**src/rtl/display_leitor.sv**
```systemverilog
// display_leitor: reads a seven-segment bus, debounces it, decodes the digit and buffers words in a 2-entry FIFO
//   clock      in   rising-edge clock
//   reset      in   asynchronous active-low reset
//   segmentos  in   [6:0] active-low segments, bit 6 = a ... bit 0 = g
//   ativo      in   display enable; 0 forces a blank sample
//   pronto     in   downstream ready
//   valido     out  FIFO head available
//   valor      out  [3:0] head digit (0..10, 15 for unrecognised)
//   erro       out  head came from an unrecognised pattern
//   sobrecarga out  sticky: an accepted word was dropped on a full FIFO
module display_leitor #(
    parameter int ESTAVEL = 4
) (
    input  logic       clock,
    input  logic       reset,
    input  logic [6:0] segmentos,
    input  logic       ativo,
    input  logic       pronto,
    output logic       valido,
    output logic [3:0] valor,
    output logic       erro,
    output logic       sobrecarga
);
    typedef enum logic [1:0] {OCIOSO, ESTABILIZANDO, EMITIDO} estado_t;
    localparam logic [6:0] BRANCO = 7'h7F;
    estado_t estado, prox;
    logic [6:0] amostra, anterior;
    logic [3:0] cont, cont_prox;
    logic       aceitar, vazio, difere;
    logic [4:0] palavra, cabeca, cauda;
    logic [1:0] ocup;
    logic       pop, grava, idx;
    // palavra = {erro, valor}
    always_comb begin
        palavra = 5'h1F;
        case (amostra)
            7'b0000001: palavra = 5'h00;
            7'b1001111: palavra = 5'h01;
            7'b0010010: palavra = 5'h02;
            7'b0000110: palavra = 5'h03;
            7'b1001100: palavra = 5'h04;
            7'b0100100: palavra = 5'h05;
            7'b0100000: palavra = 5'h06;
            7'b0001101: palavra = 5'h07;
            7'b0000000: palavra = 5'h08;
            7'b0000100: palavra = 5'h09;
            7'b1111110: palavra = 5'h0A;
            default: ;
        endcase
    end
    always_comb begin
        prox      = estado;
        cont_prox = cont;
        aceitar   = 1'b0;
        vazio     = amostra == BRANCO;
        difere    = amostra != anterior;
        if (difere) cont_prox = 4'd1;
        else if (estado == ESTABILIZANDO) cont_prox = cont + 4'd1;
        if (vazio) prox = OCIOSO;
        else if (estado == OCIOSO || difere) prox = ESTABILIZANDO;
        else if (estado == ESTABILIZANDO && cont_prox == 4'(ESTAVEL)) begin
            prox    = EMITIDO;
            aceitar = 1'b1;
        end
    end
    always_ff @(posedge clock or negedge reset) begin
        if (!reset) begin
            estado   <= OCIOSO;
            cont     <= 4'd0;
            amostra  <= BRANCO;
            anterior <= BRANCO;
        end else begin
            estado   <= prox;
            cont     <= cont_prox;
            amostra  <= ativo ? segmentos : BRANCO;
            anterior <= amostra;
        end
    end
    // Shift-style FIFO: cabeca is always the head; a full FIFO still takes a push when it pops.
    assign valido = ocup != 2'd0;
    assign valor  = cabeca[3:0];
    assign erro   = cabeca[4];
    assign pop    = valido & pronto;
    assign grava  = aceitar & (ocup != 2'd2 | pop);
    assign idx    = ocup[1] | (ocup[0] & ~pop);
    always_ff @(posedge clock or negedge reset) begin
        if (!reset) begin
            cabeca     <= 5'd0;
            cauda      <= 5'd0;
            ocup       <= 2'd0;
            sobrecarga <= 1'b0;
        end else begin
            if (pop) cabeca <= cauda;
            if (grava && !idx) cabeca <= palavra;
            if (grava && idx) cauda <= palavra;
            ocup       <= ocup + {1'b0, grava} - {1'b0, pop};
            sobrecarga <= sobrecarga | (aceitar & ocup == 2'd2 & ~pop);
        end
    end
endmodule

```
**config.mk**
```make
export PLATFORM = asap7
export DESIGN_NAME = display_leitor
export DESIGN_NICKNAME = d
export VERILOG_FILES = /design/src/rtl/display_leitor.sv
export SDC_FILE = /design/constraint.sdc
export NUM_CORES = 1
export LEC_CHECK = 0
export BUFFER_PORTS_ARGS = -buffer_cell BUFx2_ASAP7_75t_R
export CAP_MARGIN = 20
export CORE_MARGIN = 1.2
export CORE_UTILIZATION = 50
export CORNER = TC
export CTS_CLUSTER_DIAMETER = 8
export DETAILED_ROUTE_END_ITERATION = 7
export GPL_ROUTABILITY_DRIVEN = 0
export GPL_TIMING_DRIVEN = 1
export PLACE_DENSITY = 0.7
export SYNTH_ARGS = -nofsm -noshare
export SYNTH_HDL_FRONTEND = slang
export SYNTH_SLANG_ARGS = --single-unit
```
**constraint.sdc**
```tcl
# times in ps, capacitances in fF
create_clock -name clock -period 370 [get_ports clock]
set_clock_uncertainty 5 [all_clocks]
set_input_delay 37 -clock clock [delete_from_list [all_inputs] [get_ports clock]]
set_output_delay 37 -clock clock [all_outputs]
set_load 1 [all_outputs]
```
==> results.yml, run 1 <==
timing:
  finalCritPeriodShare: 0.9463
  worst_pin_slew_ps: 168.0
  slew_headroom: 0.4749
  hold_slack_ps: 4.932
  slew_viol_final: 0
  hold_viol_final: 0
  setup_ws_ps: 19.87
  fmax_mhz: 2856
  rsz0062_at_grt: "no"
  period_minus_slack_ps: 350.1
  fin_tns_setup_ps: 0
  finalSetupViolations: 0
critical_path:
  slowest_stage: "DFFASRHQNx1"
  path_cells: "OR5x1 -> NOR3x1 -> OR4x1 -> OR3x2 -> OR3x1 -> AND2x4"
  crit_type: "register to register"
  path_buf_inv: 0
  path_max_fanout: 10
  setup.worst_path.end_class: "register"
  critical_path.max_stage_delay_ps: 85
  startpoint_type: "register"
  path_delay_family: "simple AND/OR/NAND/NOR gates"
  required_ps: 413
  cp.arrival_ps: 393
logic_synthesis:
  ys_top_cells_by_count: "DFFASRHQNx1 (33), INVx1 (28), NAND2x1 (25), OR3x1 (12)"
  synth_warnings: 1
  synth_fa_ha_area_frac: 0
  synth_top_cell_by_area: "DFFASRHQNx1"
  synth_xor_area_frac: 0.05282
  synth_most_common_cell: "DFFASRHQNx1"
  synth_top_area_frac: 0.4487
  synth_compound_area_frac: 0.1203
  netlist_area_um2: 27.88
  synth_cells: 198
  syn_avg_cell_area_um2: 0.1408
  yosysUniqueCellTypes: 29
  ys_seq_area_frac: 0.4487
  synthFlopType: "DFFASRHQNx1"
  yosys-top-cells-area: "DFFASRHQNx1 (45%), NAND2x1 (7.8%), INVx1 (4.4%)"
  synth_async_sr_flop_share: 1.000
  synth-seq-cells: 33
  synth-simple-area-share: 0.2892
  synth_comb_area_leader: "simple AND/OR/NAND/NOR gates"
status:
  status: "complete, no violations"
clocking:
  cts_made_buffers: 5
  cts_tree: "done"
  clk_path_buf_depth: 2
  cts_sinks: 33
  htreeDepth: 2
  clk_pin_slew_ps: 30
  insertion_delay_ps: 50
  cts_root_buffer: "BUFx2"
place:
  numPortBuffers: 17
  pre_cts_ws_ps: 14.11
  dp_hpwl_um: 329.4
routing:
  vias: 1858
  routedWlPerCell_um: 1.346
  wl_um: 432
  drcViolationCount: 0
  post_drt_via_cell_ratio: 5.788
  first_pass_iters: 3
  drt-initial-drc-count: 38
  detail-route-antenna-nets: 0
pwr:
  p_leak_uw: 0.02413
  p_total_uw: 215.3
  power-per-cell-area_mw_per_mm2: 6403
  max-vdd-ir-drop_mv: 2.145
min_path:
  holdCritPathClass: "input pin to asynchronous set/reset pin"
die:
  die_h_um: 9.866
  die_x_um: 9.866
  num_rows: 27
  core-area_um2: 53.93
  initial_core_util: 0.5169
  ios: 18
  die-area_um2: 97.34
grt:
  grtUsageTotal: 0.05694
  grt_pass1_wl_um: 739
  grt_start_max_net_pins: 34
  grt_pass1_vias: 1747
  overflow: 0
final_layout:
  nNetsFinal: 277
  antenna_cells: 0
  area_growth_pct: 20.61
  final_layout_size_suffix_gt1_frac: 0.3071
  fin_util: 0.6234
job:
  max-cap-violations: 0
[path summary, 6_finish.rpt]
path / from / end / slack, ps / cells after the start
hold / removal: reset / ocup[1] / 5 / 1
setup reg to reg: amostra[1] / cauda[0] / 20 / 6
setup / recovery: amostra[1] / cauda[0] / 20 / 6
max in group asynchronous: reset / anterior[4] / 272 / 1
min in group clock: pronto / ocup[1] / 9 / 3
hold reg to reg: cabeca[2] / cabeca[2] / 52 / 1
[stage by stage]
| stage | instances | area (um2) |
|---|---|---|
| after CTS | 321 | 33.61 |
| after global placement | 299 | 31.67 |
| after floorplan | 230 | 29.28 |
| after detailed placement | 299 | 31.67 |
| final | 321 | 33.62 |
| after global routing | 321 | 33.62 |
[power breakdown]
part	internal (uW)	switching (uW)
combinational	20.3	20.8
clock	43.0	34.4
sequential	91.7	5.02
[logic make-up (layout without fill, tap and decap cells)]
logic type,count (synthesis),in the layout
simple gates,85,85
buf+inv,39,76
flops,33,33
compound gates,31,31
xor+xnor,9,9
other cells,1,33
[registers in the layout, summed over array words and instances (netlist names)]
register and cells:
amostra 7, anterior 7, cabeca 5, cauda 5, cont 4, estado 2
ocup 2, sobrecarga 1
[metal layers]
| layer | GRT usage | vias to the layer above | routed length [um] |
|---|---|---|---|
| M3 | 0.1267 | 66 | 232 |
| M1 | - | 754 | - |
| M4 | 0.02015 | 7 | 25 |
| M5 | 0.01025 | 0 | 5 |
| M7 | 0 | - | 0 |
| M2 | 0.1174 | 1031 | 168 |
| M6 | 0 | 0 | 0 |
[final cells by class]
class	instances	area, um2
Clock buffer	8	0.9185
Fill cell	294	20.31
Inverter	28	1.225
Multi-Input combinational cell	125	12.90
Sequential cell	33	12.51
Tap cell	54	1.575
Tie cell	33	1.443
Timing Repair Buffer	40	3.047
[placed cells by master (no fill, tap or decap), types with 6 or more instances in the layout]
| cell type | count |
|---|---|
| AO21x1 | 6 |
| NOR2x1 | 8 |
| INVx1 | 28 |
| OR5x1 | 6 |
| TIEHIx1 | 33 |
| AND2x2 | 7 |
| BUFx2 | 36 |
| OA21x2 | 9 |
| XOR2x2 | 7 |
| OR4x1 | 7 |
| NAND2x1 | 25 |
| BUFx3 | 9 |
| AND3x1 | 9 |
| OR3x1 | 11 |
| DFFASRHQNx1 | 33 |
[repair_timing]
item / in CTS / in global routing
resized for setup: 0 / 1
setup buffers: 0 / 0
endpoints found under the setup margin: 0 / 4
hold buffers: 14 / 0
hold endpoints to repair: 7 / 0
No activity file was read; power rests on OpenSTA's default activity.
==> run 2, diff against run 1 <==
- GPL_TIMING_DRIVEN: 1 -> default
- HOLD_SLACK_MARGIN: default -> 10.0
==> results.yml, run 2 (synthesis results as in run 1) <==
status:
  status: "complete, no violations"
routing:
  post_drt_via_cell_ratio: 5.727
  drcViolationCount: 0
  first_pass_iters: 3
  drt-initial-drc-count: 34
  wl_um: 440
  routedWlPerCell_um: 1.333
  vias: 1890
  detail-route-antenna-nets: 0
critical_path:
  path_buf_inv: 0
  required_ps: 413
  startpoint_type: "register"
  path_delay_family: "simple AND/OR/NAND/NOR gates"
  path_cells: "OR5x1 -> NOR3x1 -> OR4x1 -> OR3x2 -> OR3x1 -> AND2x4"
  crit_type: "register to register"
  cp.arrival_ps: 394
  critical_path.max_stage_delay_ps: 85
  path_max_fanout: 10
  slowest_stage: "DFFASRHQNx1"
  setup.worst_path.end_class: "register"
clocking:
  cts_setup_buffers: 0
  clk_path_buf_depth: 2
  cts_tree: "done"
  insertion_delay_ps: 51
  cts_sinks: 33
  clk_pin_slew_ps: 30
  htreeDepth: 2
  cts_root_buffer: "BUFx2"
  cts_made_buffers: 5
timing:
  slew_headroom: 0.4753
  fin_tns_setup_ps: 0
  worst_pin_slew_ps: 167.9
  finalSetupViolations: 0
  period_minus_slack_ps: 350.5
  hold_slack_ps: 14.01
  rsz0062_at_grt: "no"
  fmax_mhz: 2853
  slew_viol_final: 0
  finalCritPeriodShare: 0.9472
  hold_viol_final: 0
place:
  dp_hpwl_um: 329.4
  numPortBuffers: 17
final_layout:
  largestRegisters: "amostra: 7 flops, anterior: 7 flops"
  final_common_cell: "BUFx2"
  area_growth_pct: 22.96
  nFillCells: 297
  final_layout_size_suffix_gt1_frac: 0.3297
  nNetsFinal: 286
  layout_common_cells: "BUFx2 (45), DFFASRHQNx1 (33), TIEHIx1 (33)"
  multi_input_area_um2: 12.90
  antenna_cells: 0
  ff_latch_area_um2: 12.51
grt:
  grt_pass1_wl_um: 754
  grt_start_max_net_pins: 34
  grt_pass1_vias: 1780
  grtUsageTotal: 0.05825
  overflow: 0
pwr:
  max-vdd-ir-drop_mv: 2.100
  power-per-cell-area_mw_per_mm2: 6326
  p_leak_uw: 0.02475
job:
  max-cap-violations: 0
die:
  die_h_um: 9.866
  die_x_um: 9.866
  die-area_um2: 97.34
  ios: 18
  initial_core_util: 0.5169
  num_rows: 27
  core-area_um2: 53.93
min_path:
  holdCritPathClass: "input pin to register"
## run 2: final timing paths
path	start	to	slack [ps]	depth (start not counted)
worst max-delay path	amostra[1]	cauda[0]	20	6
worst min-delay path	ativo	amostra[4]	14	3
worst max register to register	amostra[1]	cauda[0]	20	6
worst min register to register	cabeca[2]	cabeca[2]	52	1
max in group asynchronous	reset	anterior[4]	257	2
min in group asynchronous	reset	ocup[1]	20	2
## run 2: metrics by stage
stage / power, uW / util / cells / setup slack [ps] / cell area, um2
after floorplan: 127.4 / - / 230 / 40.10 / 29.28
after global placement: 138.2 / 0.5872 / 299 / 17.57 / 31.67
after detailed placement: 138.4 / 0.5872 / 299 / 14.11 / 31.67
after CTS: 218.4 / 0.6353 / 330 / 6.684 / 34.26
after global routing: 224.3 / 0.6356 / 330 / 8.822 / 34.28
final: 216.8 / 0.6356 / 330 / 19.55 / 34.28
## run 2: worst min-delay path: stages
cell	delay, ps
BUFx2	24
NAND2x1	10
BUFx2	17
## run 2: per-layer routing
| metal | wire [um] | global-route usage | share of wire |
|---|---|---|---|
| M2 | 170 | 0.1193 | 0.39 |
| M3 | 237 | 0.1302 | 0.54 |
| M4 | 25 | 0.02015 | 0.057 |
| M5 | 6 | 0.01111 | 0.014 |
| M6 | 0 | 0 | 0 |
| M7 | 0 | 0 | 0 |
## run 2: report_power, final
part           switching (uW)  internal [uW]  total, uW
Clock                    34.4           43.0       77.4
Sequential               5.02           91.7       96.7
Combinational            21.2           21.5       42.8
Total                    60.6            156        217
## run 2: final cells by class
type | instances | area share
multi-input cells | 125 | 0.3764
flip-flops and latches | 33 | 0.3649
well taps | 54 | 0.04594
clock buffers | 8 | 0.02680
repair buffers | 49 | 0.1080
tie cells | 33 | 0.04211
inverters | 28 | 0.03573
## run 2: what timing repair did
action	CTS	global route
setup endpoints to repair	0	4
resized for setup	0	1
hold buffers	23	0
hold endpoints to repair	27	0
==> run 3, diff against run 2 <==
- CORE_UTILIZATION: 50 -> 40
- MAX_ROUTING_LAYER: default -> M5
- PLACE_DENSITY: 0.7 -> default
==> results.yml, run 3 (synthesis results as in run 1) <==
status:
  status: "complete, no violations"
place:
  dp_hpwl_um: 334.2
  numPortBuffers: 17
pwr:
  power-per-cell-area_mw_per_mm2: 6331
  p_leak_uw: 0.02441
  p_total_uw: 216.9
  max-vdd-ir-drop_mv: 1.340
die:
  num_rows: 30
  core-area_um2: 66.92
  initial_core_util: 0.4166
  ios: 18
  die-area_um2: 115.5
  die_h_um: 10.75
  die_x_um: 10.75
grt:
  grtUsageTotal: 0.07049
  grt_pass1_vias: 1835
  overflow: 0
  grt_start_max_net_pins: 34
  grt_pass1_wl_um: 799
clocking:
  clk_pin_slew_ps: 32
  clk_path_buf_depth: 2
  cts_root_buffer: "BUFx2"
  insertion_delay_ps: 51
  cts_resized: 0
  htreeDepth: 2
  cts_sinks: 33
  cts_made_buffers: 5
  cts_tree: "done"
timing:
  fin_tns_setup_ps: 0
  slew_viol_final: 0
  rsz0062_at_grt: "no"
  slew_headroom: 0.4693
  fmax_mhz: 2803
  period_minus_slack_ps: 356.8
  finalSetupViolations: 0
  hold_viol_final: 0
  finalCritPeriodShare: 0.9643
  worst_pin_slew_ps: 169.8
critical_path:
  cpMostUsedCell: "OR4x1"
  required_ps: 413
  rrSetupSlack_ps: 13
  crit_type: "register to register"
  setup.worst_path.end_class: "register"
  startpoint_type: "register"
  path_cells: "XOR2x2 -> OR4x1 -> OR4x1 -> BUFx3 -> OA21x2 -> OR3x1 -> OA211x2"
  startpoint: "amostra[3]"
  path_delay_family: "simple AND/OR/NAND/NOR gates"
  cp.arrival_ps: 400
  critical_path.max_stage_delay_ps: 91
  path_max_fanout: 8
  crit_cells: 7
  timing.rr.start: "amostra[3]"
  path_buf_inv: 1
  slowest_stage: "DFFASRHQNx1"
  reg2reg_depth: 7
routing:
  post_drt_via_cell_ratio: 5.629
  first_pass_iters: 3
  drt-initial-drc-count: 29
  detail-route-antenna-nets: 0
  drcViolationCount: 0
  vias: 1880
  wl_um: 472
  routedWlPerCell_um: 1.413
final_layout:
  final_common_cell: "BUFx2"
  antenna_cells: 0
  nNetsFinal: 284
  final_layout_size_suffix_gt1_frac: 0.3212
  largestRegisters: "amostra: 7 flops, anterior: 7 flops"
  area_growth_pct: 22.91
  nFillCells: 383
  layout_common_cells: "BUFx2 (45), DFFASRHQNx1 (33), TIEHIx1 (33)"
job:
  max-cap-violations: 0
min_path:
  holdCritPathClass: "input pin to register"
  hp-start: "ativo"
  hold_depth: 3
[run 3: changes by cell type in the layout (fill, tap and decap cells not counted)]
cell / change
BUFx3: -2
OR3x1: +1
OR3x2: -1
[run 3: worst register-to-register path: stages, from the launching register on]
cell         delay, ps
DFFASRHQNx1         91
XOR2x2              38
OR4x1               45
OR4x1               43
BUFx3               28
OA21x2              37
OR3x1               31
OA211x2             35
[run 3: cell type report]
type,count,area [um2],share of cell area
clock buffers,8,0.9185,0.02681
inverters,28,1.225,0.03574
multi-input cells,125,12.89,0.3762
flip-flops and latches,33,12.51,0.3651
well taps,60,1.750,0.05106
tie cells,33,1.443,0.04213
repair buffers,47,3.528,0.1030
[run 3: final timing paths]
kind                               to
min reg2reg                 cabeca[2]
min in group asynchronous   cabeca[2]
min                        amostra[4]
max in group asynchronous  amostra[6]
max reg2reg                 cabeca[3]
max                         cabeca[3]
[run 3: through the flow]
step / utilization / instances / area, um2 / hold slack, ps / setup WS (ps)
2_1_floorplan: - / 230 / 29.28 / 5.332 / 40.10
3_3_place_gp: 0.4719 / 302 / 31.58 / 50.78 / 10.41
3_5_place_dp: 0.4719 / 302 / 31.58 / 51.25 / 7.050
4_1_cts: 0.5107 / 333 / 34.18 / 11.55 / 4.334
5_1_grt: 0.5120 / 334 / 34.26 / 10.13 / 2.634
6_report: 0.5120 / 334 / 34.26 / 12.66 / 13.21
[run 3: repair_timing]
action / in CTS / in global routing
hold endpoints to repair: 26 / 0
endpoints found under the setup margin: 0 / 4
hold buffers: 23 / 0
setup buffers: 0 / 1
[run 3: report_power, final]
part / switching [uW] / internal (uW) / leakage (uW) / total (uW)
clock: 35.0 / 43.0 / 0.00113 / 78.0
sequential: 5.45 / 91.7 / 0.00599 / 97.1
combinational: 20.8 / 21.1 / 0.0173 / 41.8
total: 61.2 / 156 / 0.0244 / 217
[run 3: layer usage]
layer / wire (um) / global-route usage
M2: 189 / 0.1101
M3: 248 / 0.1187
M4: 26 / 0.01961
M5: 8 / 0.01294
M6: 0 / -
M7: 0 / -
